## src/rtl/booth_radix4_multiplier.sv

```systemverilog
// -----------------------------------------------------------------------------
// booth_radix4_multiplier
//
// Sequential radix-4 Booth multiplier. It handles signed (two's complement) or
// unsigned WIDTH-bit operands and produces a 2*WIDTH-bit product.
//
// Operation
//   - Both operands are extended to WIDTH+2 bits: sign-extended in signed mode,
//     zero-extended in unsigned mode.
//   - Extending to WIDTH+2 bits lets one radix-4 Booth datapath cover both
//     modes with the same iteration count, ITER = WIDTH/2 + 1.
//   - Each CALC cycle retires one Booth digit.
//
// Ports
//   clk           rising-edge clock
//   rst           asynchronous active-high reset
//   start         request a multiplication (sampled only in IDLE)
//   signed_mode   1 = two's complement operands, 0 = unsigned (sampled with start)
//   multiplicand  operand M (sampled with start)
//   multiplier    operand Q (sampled with start)
//   busy          high while iterating (CALC)
//   done          one-cycle pulse; product valid
//   product       2*WIDTH-bit result, held until the next result is written
// -----------------------------------------------------------------------------
module booth_radix4_multiplier #(
  parameter int WIDTH = 8
) (
  input  logic               clk,
  input  logic               rst,
  input  logic               start,
  input  logic               signed_mode,
  input  logic [WIDTH-1:0]   multiplicand,
  input  logic [WIDTH-1:0]   multiplier,
  output logic               busy,
  output logic               done,
  output logic [2*WIDTH-1:0] product
);

  localparam int EXT_W = WIDTH + 2;
  localparam int ACC_W = WIDTH + 4;
  localparam int ITER  = WIDTH / 2 + 1;
  localparam int CNT_W = $clog2(ITER + 1);

  localparam logic [1:0] IDLE = 2'd0;
  localparam logic [1:0] CALC = 2'd1;
  localparam logic [1:0] DONE = 2'd2;

  logic [1:0]              state;
  logic signed [ACC_W-1:0] acc;
  logic [EXT_W-1:0]        q_reg;
  logic                    q_m1;
  logic signed [EXT_W-1:0] m_reg;
  logic [CNT_W-1:0]        cnt;

  logic signed [ACC_W-1:0] acc_sum;
  logic signed [ACC_W-1:0] acc_next;
  logic [EXT_W-1:0]        q_next;

  // Extend an operand to WIDTH+2 bits according to the requested mode.
  function automatic logic [EXT_W-1:0] extend_operand(input logic [WIDTH-1:0] v,
                                                      input logic            sgn);
    extend_operand = {{2{sgn & v[WIDTH-1]}}, v};
  endfunction

  // Booth digit selection from the triplet {Q1,Q0,Q-1}.
  // Returns 0, +/-M or +/-2M, sign-extended to the accumulator width.
  function automatic logic signed [ACC_W-1:0] booth_addend(input logic [2:0]              trip,
                                                           input logic signed [EXT_W-1:0] m);
    logic signed [ACC_W-1:0] m_ext;
    m_ext = {{2{m[EXT_W-1]}}, m};
    case (trip)
      3'b001, 3'b010: booth_addend = m_ext;
      3'b011:         booth_addend = m_ext <<< 1;
      3'b100:         booth_addend = -(m_ext <<< 1);
      3'b101, 3'b110: booth_addend = -m_ext;
      default:        booth_addend = '0;
    endcase
  endfunction

  // One iteration: add the selected multiple, then shift {A,Q,Q-1} right by 2.
  // Arithmetic shift is used so that A keeps its sign.
  always_comb begin
    acc_sum  = acc + booth_addend({q_reg[1:0], q_m1}, m_reg);
    acc_next = acc_sum >>> 2;
    q_next   = {acc_sum[1:0], q_reg[EXT_W-1:2]};
  end

  always_ff @(posedge clk or posedge rst) begin
    if (rst) begin
      state   <= IDLE;
      acc     <= '0;
      q_reg   <= '0;
      q_m1    <= 1'b0;
      m_reg   <= '0;
      cnt     <= '0;
      product <= '0;
    end else begin
      case (state)
        IDLE: begin
          if (start) begin
            state <= CALC;
            m_reg <= extend_operand(multiplicand, signed_mode);
            q_reg <= extend_operand(multiplier, signed_mode);
            acc   <= '0;
            q_m1  <= 1'b0;
            cnt   <= CNT_W'(ITER);
          end
        end
        CALC: begin
          acc   <= acc_next;
          q_reg <= q_next;
          q_m1  <= q_reg[1];
          cnt   <= cnt - 1'b1;
          if (cnt == CNT_W'(1)) begin
            state <= DONE;
            // Low 2*WIDTH bits of the final {A,Q}.
            // Q supplies WIDTH+2 bits and A supplies the remaining WIDTH-2 bits.
            product <= {acc_next[WIDTH-3:0], q_next};
          end
        end
        DONE: begin
          state <= IDLE;
        end
        default: begin
          state <= IDLE;
        end
      endcase
    end
  end

  assign busy = (state == CALC);
  assign done = (state == DONE);

endmodule

```

## config.mk

```make
export PLATFORM = ihp-sg13g2
export DESIGN_NAME = booth_radix4_multiplier
export DESIGN_NICKNAME = d
export VERILOG_FILES = /design/src/rtl/booth_radix4_multiplier.sv
export SDC_FILE = /design/constraint.sdc
export NUM_CORES = 1
export LEC_CHECK = 0
export BUFFER_PORTS_ARGS = -buffer_cell sg13g2_buf_2
export CORE_MARGIN = 17
export CORE_UTILIZATION = 42
export DETAILED_ROUTE_END_ITERATION = 12
export HOLD_SLACK_MARGIN = 0.15
export PLACE_DENSITY_LB_ADDON = 0.3
export SLEW_MARGIN = 25
export SYNTH_ARGS = -nofsm -noshare
export SYNTH_HDL_FRONTEND = slang
export SYNTH_SLANG_ARGS = --single-unit
```

## constraint.sdc

```tcl
create_clock -name clk -period 4.3 [get_ports clk]
set_clock_uncertainty 0.2 [all_clocks]
set_input_delay 0.43 -clock clk [delete_from_list [all_inputs] [get_ports clk]]
set_output_delay 0.43 -clock clk [all_outputs]
set_load 0.03 [all_outputs]
```

---- Word level (Yosys, flattened, before mapping) ----
Cells that the tools add are included.
word-level totals
  flip-flop bits (word level) ............. 53
  bits of input ports ..................... 20
  output and inout bits ................... 18
  logic and storage cells ................. 44
cells by class
  add/subtract/negate cells ............... 4
  equality and inequality tests ........... 11
  muxes and demuxes ....................... 12
  bitwise gates (word level) .............. 2
  reduce and logical (&&, ||, !) cells .... 8
operators by type and width
  operator                                             count
  one-hot mux 12 bit (4 select lines)                  1
  one-hot mux 12 bit (2 select lines)                  1
  one-hot mux 10 bit (2 select lines)                  1
  adder 12 bit                                         1
  2-to-1 mux 12 bit                                    1
  negator 10 -> 12 bit                                 1
  negator 9 -> 12 bit                                  1
  2-to-1 mux 10 bit                                    1
  equality test 3 bit, second input constant           3
  AND reduction 2 bit                                  4
  equality test 3 x 1 -> 1 bit, second input constant  2
  equality test 3 x 2 -> 1 bit, second input constant  2
  one-hot mux 3 bit (2 select lines)                   1
  2-to-1 mux 2 bit                                     2
  one-hot mux 2 bit (2 select lines)                   1
  OR reduction 2 bit                                   2
  2-to-1 mux 3 bit                                     1
  subtractor 3 x 1 -> 3 bit, second input constant     1
  AND 1 bit                                            2
  equality test 2 x 1 -> 1 bit, second input constant  1
  equality test 2 bit, second input constant           1
  logical NOT 2 bit                                    1
  != test 2 x 1 -> 1 bit, second input constant        1
  != test 2 bit, second input constant                 1
  3 further kinds                                      3

---- Longest topological paths before layout ----
Gate-level depths: netlist of run 1.
  depth after elaboration ................. 5
  mapped depth ............................ 13
  depth with buffers taken out ............ 11

---- Least setup slack after synthesis of run 1 ----
No wires, ideal clock.
  kind .................................... reg-to-reg
  start point ............................. reg m_reg[1]
  end point ............................... reg acc[7]
  library setup time ...................... 124 ps
  data arrival time ....................... 1710 ps
  required time ........................... 3976 ps
  setup slack ............................. 2266 ps
  cell stages (with the launch flop) ...... 13
  path buffers ............................ 1
  period minus slack after synthesis ...... 2034 ps
  cell sequence ........................... dfrbpq_1 > buf_4 > nor2b_1 > a221oi_1 > a22oi_1 > a22oi_1 > nand3b_1 > a221oi_1 > nor4_2 > o21ai_1 > a21oi_1 > mux2_1 > or4_1
on the way
  cells in the longest elaborated chain, start to end .. 4
  elaborated cells between the ends (all ways) .. 5
  those cells by class .................... add/sub (3); mux (2)
RTL lines
  element                                                      RTL line  RTL
  from (decl)                                                  52        logic signed [EXT_W-1:0] m_reg;
  from (signal assigned)                                       102       m_reg <= extend_operand(multiplicand, signed_mode);
  negator 10 -> 12 bit or negator 9 -> 12 bit (tied branches)  74, 75
  one-hot mux 12 bit (4 select lines) *                        71        case (trip)
  adder 12 bit *                                               83        acc_sum = acc + booth_addend({q_reg[1:0], q_m1}, m_reg);
  one-hot mux 12 bit (2 select lines) *                        98        case (state)
  to (signal assigned)                                         110       acc <= acc_next;
  to (decl)                                                    49        logic signed [ACC_W-1:0] acc;
Every way passes the cells marked *; elsewhere a longest branch is shown, timed or not.
A chain may end at the register's enable or synchronous reset.

---- Worst setup path in the final report of run 1 ----
  start point ............................. reg q_reg[0]
  end point ............................... reg acc[7]
on the way
  cells in the longest elaborated chain, start to end .. 5
  elaborated cells between the ends (all ways) .. 11
  those cells by class .................... add/sub (1); eq/ne (6); mux (2); reduce/logical (2)
RTL lines
  element                                            RTL line  RTL
  from (decl)                                        50        logic [EXT_W-1:0] q_reg;
  from (signal assigned)                             103       q_reg <= extend_operand(multiplier, signed_mode);
  from (signal assigned)                             111       q_reg <= q_next;
  equality test 3 bit, or another cell as far along  71
  OR reduction 2 bit                                 71
  one-hot mux 12 bit (4 select lines) *              71
  adder 12 bit *                                     83
  one-hot mux 12 bit (2 select lines) *              98
Marked as above.

==> impl_metrics.yaml, run 1 <==
outcome:
  status: "finished, final reports clean"
sta:
  final_max_slew_viol_count: 0
  post-route-min-period_ps: 2600
  slew_headroom: 0.853
  drv_fanout: 0
  layout_setup_ws_ps: 1700
  tightest_slew_ps: 370
  fin_crit_sh: 0.605
  finalSetupViolations: 0
  fmax_ghz: 0.385
  rsz0062_at_grt: "no"
  final-hold-violation-count: 0
  tns_ps: 0
cts:
  htree_levels: 3
  clockRootBuffer: "buf_4"
  cts_resized: 0
  clk_pin_slew_ps: 50
  cts_inserted_buffers: 9
  cts_tree: "built"
  cts_max_path_buffers: 2
  cts.sinks: 50
  clk_latency_ps: 230
critical_path:
  required_ps: 4220
  cpLargestDelayFamily: "compound AO/OA/AOI/OAI gates"
  rr_startpoint: "q_reg[0]"
  critPathBufInv: 3
  r2r_slack_ps: 1700
  critPathMaxStageDelay_ps: 250
  crit_slowest_cell: "dfrbpq_1"
  endpoint_kind: "flip-flop"
  critPathArrivalTime_ps: 2520
  critPathLaunchType: "flip-flop"
  r2r_end: "acc[7]"
  worstPathCellList: "buf_1 -> buf_1 -> buf_1 -> nor2b_1 -> a22oi_1 -> a22oi_1 -> a22oi_1 -> nand3b_1 -> a221oi_1 -> nor4_2 -> o21ai_1 -> a21oi_1 -> mux2_1 -> or4_1"
  critical_path_class: "flip-flop to flip-flop"
  worst-path-max-fanout: 8
  ff2ff_path_depth: 14
min_path:
  whs_path_depth: 1
  hold_path.class: "flip-flop to flip-flop"
  min_to: "product[7]"
  min_from: "q_reg[9]"
drt:
  wirelength_mm: 11.2
  firstDrtPassIters: 4
  drc_errors: 0
  ant_nets: 0
  wire_per_inst_um: 23.7
  vias_per_cell: 6.18
  first_iter_violations: 211
  vias: 2909
finish:
  layout.nets: 487
  instances_no_fill: 471
  largest_register_ffs: 16
  final_common_cell: "o21ai_1"
  n_antenna_cell: 0
  drive_gt1_frac: 0.115
  design_area_um2: 6780
  syn_to_final_growth_pct: 19.0
  mostFrequentLayoutCells: "o21ai_1 (55), dfrbpq_1 (50), nand2_1 (38)"
placed_design:
  hpwlAfterDp_mm: 8.32
  io_buffers: 37
  placed_area_um2: 6040
  gp_congestion: 0.456
  dpl.cell_count: 421
  place_ws_ps: 1740
die:
  io_pins: 38
  start_util: 0.434
  core_um2: 13100
  die_w_um: 150
  rows: 30
  die_h_um: 150
  dieArea_um2: 22600
  n_tap_cell: 0
global_routing:
  antenna_found_initial: 0
  grt.total_usage: 0.0697
  grt_max_degree: 9
  grt_pass1_vias: 2990
  grt_pass1_wl_mm: 18.3
  grt_overflow_total: 0
logic_synthesis:
  syn_area_um2: 5690
  ys_ff_latch: 50
  synth_flop_cell: "dfrbpq_1"
  ys_seq_area_frac: 0.430
  syn_avg_cell_area_um2: 15.3
  ys_types: 34
  yosysWarnings: 1
  syn-num-nets: 393
  postSynthCellCount: 373
power_and_ir_drop:
  p_int_mw: 1.64
  p_leak_nw: 430
  switchingPower_mw: 0.936
  seqPwrFrac: 0.415
  irDropWorstVdd_uv: 2910
  power.density_nw_per_um2: 380
  p_clk_frac: 0.073
  pwr-share-comb: 0.512
  netSwitchingFraction: 0.363
run:
  drv_cap: 0
-- per-stage QoR --
stage / hold slack (ps) / utilization / total power [mW]
5_1_grt: 153 / 0.517 / 2.76
4_1_cts: 153 / 0.515 / 2.58
2_1_floorplan: 72.9 / - / 1.97
6_report: 150 / 0.517 / 2.58
3_5_place_dp: 75.3 / 0.461 / 2.24
3_3_place_gp: 72.1 / 0.461 / 2.21
-- power groups by stage --
stage	registers, mW	clock network (mW)	logic [mW]
after global placement	1.08	0	1.13
after global routing	1.09	0.213	1.46
after CTS	1.07	0.194	1.31
final	1.07	0.188	1.32
after detailed placement	1.09	0	1.15
after floorplan	1.10	0	0.876
-- layout make-up --
class / instances / area (um^2)
clock buffers: 9 / 131
clock inverters: 6 / 32.7
fillers: 778 / 6340
inverters: 23 / 125
multi-input cells: 277 / 2880
flip-flops and latches: 50 / 2450
repair buffers: 106 / 1150
-- cells by family after synthesis --
group           share of synthesized area
simple gates                        0.206
compound gates                      0.200
flops                               0.430
buf+inv                            0.0631
xor+xnor                           0.0561
mux                                0.0446
-- worst max path at each step --
stage             end  depth (start not counted)  startpoint  slack (ps)
4_1_cts        acc[7]                         14    q_reg[0]        1730
5_1_grt        acc[7]                         14    q_reg[0]        1490
6_report       acc[7]                         14    q_reg[0]        1700
2_1_floorplan  acc[7]                         12    m_reg[1]        2270
3_5_place_dp   acc[7]                         14    q_reg[1]        1740
3_3_place_gp   acc[7]                         14    q_reg[1]        1790
-- worst reg2reg max path, stage by stage (launching register included) --
cell and delay (ps):
dfrbpq_1 250, buf_1 160, buf_1 180, buf_1 160, nor2b_1 70, a22oi_1 90, a22oi_1 170, a22oi_1 150
nand3b_1 120, a221oi_1 100, nor4_2 220, o21ai_1 140, a21oi_1 110, mux2_1 180, or4_1 190
-- metal layers --
metal   GRT usage  routed length (um)
Metal4          0                 207
Metal2      0.184                6400
Metal5          0                   0
Metal3      0.104                4550
-- cells in the mapped netlist, drive strengths merged, types with 7 or more instances --
library cell | count | area share
a21oi | 21 | 0.035
a221oi | 11 | 0.028
a22oi | 20 | 0.038
and2 | 9 | 0.014
buf | 23 | 0.041
dfrbpq | 50 | 0.43
inv | 23 | 0.022
mux2 | 14 | 0.045
nand2 | 38 | 0.048
nand3 | 7 | 0.011
nor2 | 21 | 0.027
nor2b | 15 | 0.024
nor3 | 10 | 0.017
o21ai | 55 | 0.088
xnor2 | 17 | 0.043
-- timing repair --
item / CTS / global route
hold buffers: 34 / 1
setup buffers: 0 / 0
endpoints found under the hold margin: 30 / 1
Note: power is estimated with default switching activity, not from simulation.
==> inputs of run 2 (changes only) <==
==> constraint.sdc (replaced) <==
create_clock -name clk -period 2.3 [get_ports clk]
set_clock_uncertainty 0.2 [all_clocks]
set_input_delay 0.23 -clock clk [delete_from_list [all_inputs] [get_ports clk]]
set_output_delay 0.23 -clock clk [all_outputs]
set_load 0.03 [all_outputs]
==> run 2 against run 1 <==
Net effect:
- setup slack worse by 1600 ps
- routed wire length up 4.0%
- cell count grew 8.9%
- hold slack got worse by 2.3 ps
- non-clock buffer count is 42 higher
- utilization increased by 4.3 points
- total power increased by 97%
- first-iteration DRC count decreased by 12%
- clock-buffer cell count stayed put
- sequential power rose by 86%
- design area rose by 8.3%
- highest routed layer unchanged
==> impl_metrics.yaml, run 2 (synthesis results as in run 1) <==
power_and_ir_drop:
  seqPwrFrac: 0.392
  p_leak_nw: 404
  p_clk_frac: 0.069
  irDropWorstVdd_uv: 12000
  power.density_nw_per_um2: 691
  p_int_mw: 3.24
  netSwitchingFraction: 0.360
  switchingPower_mw: 1.83
  pwr-share-comb: 0.539
critical_path:
  critPathArrivalTime_ps: 2090
  r2r_end: "acc[7]"
  rr_startpoint: "m_reg[0]"
  crit_end: "acc[7]"
  ff2ff_path_depth: 14
  endpoint_kind: "flip-flop"
  startpoint: "m_reg[0]"
  critPathLaunchType: "flip-flop"
  critical_path_class: "flip-flop to flip-flop"
  worst-path-max-fanout: 8
  required_ps: 2220
  r2r_slack_ps: 130
drt:
  vias: 3063
  wirelength_mm: 11.6
  ant_nets: 0
  vias_per_cell: 5.97
  wire_per_inst_um: 22.6
  first_iter_violations: 185
  firstDrtPassIters: 4
  drc_errors: 0
sta:
  tightest_slew_ps: 446
  fmax_ghz: 0.461
  fin_crit_sh: 0.942
  finalSetupViolations: 0
  slew_headroom: 0.822
  final_max_slew_viol_count: 0
  drv_fanout: 0
  tns_ps: 0
  post-route-min-period_ps: 2170
  rsz0062_at_grt: "yes"
  final-hold-violation-count: 0
die:
  core_um2: 13100
  die_w_um: 150
  io_pins: 38
  n_tap_cell: 0
  die_h_um: 150
  rows: 30
  start_util: 0.434
  dieArea_um2: 22600
finish:
  syn_to_final_growth_pct: 28.9
  drive_gt1_frac: 0.136
  layout.nets: 529
  mostFrequentLayoutCells: "o21ai_1 (55), buf_1 (52), dlygate4sd3_1 (50)"
  n_antenna_cell: 0
  largest_register_ffs: 16
  final_util: 0.560
  final_common_cell: "o21ai_1"
  instances_no_fill: 513
cts:
  cts_tree: "built"
  cts.sinks: 50
  clockRootBuffer: "buf_4"
  clk_pin_slew_ps: 50
  cts_max_path_buffers: 2
  clk_latency_ps: 230
  cts_inserted_buffers: 9
  htree_levels: 3
global_routing:
  grt_pass1_wl_mm: 19.0
  antenna_found_initial: 0
  grt_pass1_vias: 3141
  grt_overflow_total: 0
  grt_max_degree: 9
  grt.total_usage: 0.0719
run:
  drv_cap: 0
placed_design:
  io_buffers: 37
  hpwlAfterDp_mm: 8.49
  dpl.cell_count: 443
  gp_congestion: 0.458
min_path:
  hold_path.class: "flip-flop to flip-flop"
  min_from: "q_reg[5]"
outcome:
  status: "finished, final reports clean"
[run 2: cell count changes in the layout (fill, tap and decap cells not counted), sizes merged]
| cell | previous run | this run |
|---|---|---|
| dlygate4sd3 | 35 | 50 |
| buf | 80 | 107 |
[run 2: worst min-delay path by stage]
stage,end,slack [ps],cells after the start
floorplan,q_reg[2],70,2
global placement,product[11],70,2
CTS,product[2],150,1
global route,product[5],170,1
finish,product[3],150,1
detailed placement,product[10],80,2
[run 2: layer usage]
layer,wire length (um),vias to the layer above,part of all wire,GRT usage
Metal1,-,1625,-,-
Metal2,6610,1379,0.57,0.190
Metal4,321,0,0.028,0
Metal3,4680,59,0.40,0.107
Metal5,0,-,0,0
[run 2: worst max-delay path: stages, from the launching register on]
cell	delay [ps]
dfrbpq_2	200
buf_8	80
buf_8	70
o21ai_1	170
a22oi_1	120
a22oi_1	140
a22oi_1	100
nand3b_1	150
a221oi_1	210
nor4_2	90
o21ai_1	100
nand3_1	130
buf_1	100
nor4_2	80
or4_1	120
[run 2: stage by stage]
step / cell area (um^2) / hold slack (ps) / power [mW] / setup WS, ps
after floorplan: 5690 / 72.9 / 3.69 / 266
after global placement: 6230 / 74.6 / 4.25 / 121
after detailed placement: 6230 / 77.0 / 4.30 / 70.9
after CTS: 7210 / 151 / 4.96 / 55.4
after global routing: 7340 / 168 / 5.42 / -19.5
final: 7340 / 148 / 5.07 / 133
[run 2: timing repair]
action	in CTS	in global routing
endpoints found under the setup margin	0	3
setup buffers	0	5
hold endpoints to repair	44	0
resized for setup	0	18
hold buffers	50	0
[run 2: cell type report]
type                       instances  area, um^2
clock buffer                       9         131
fill                             746        5780
multi-input combinational        277        2910
clock inverter                     6        32.7
inverter                          23         125
sequential                        50        2450
timing repair buffer             148        1690
[run 2: power by group through the flow]
stage | clock (mW) | combinational (mW) | sequential, mW
floorplan | 0 | 1.64 | 2.05
global placement | 0 | 2.26 | 1.99
detailed placement | 0 | 2.29 | 2.01
CTS | 0.365 | 2.62 | 1.97
global route | 0.393 | 3.00 | 2.02
finish | 0.350 | 2.74 | 1.99
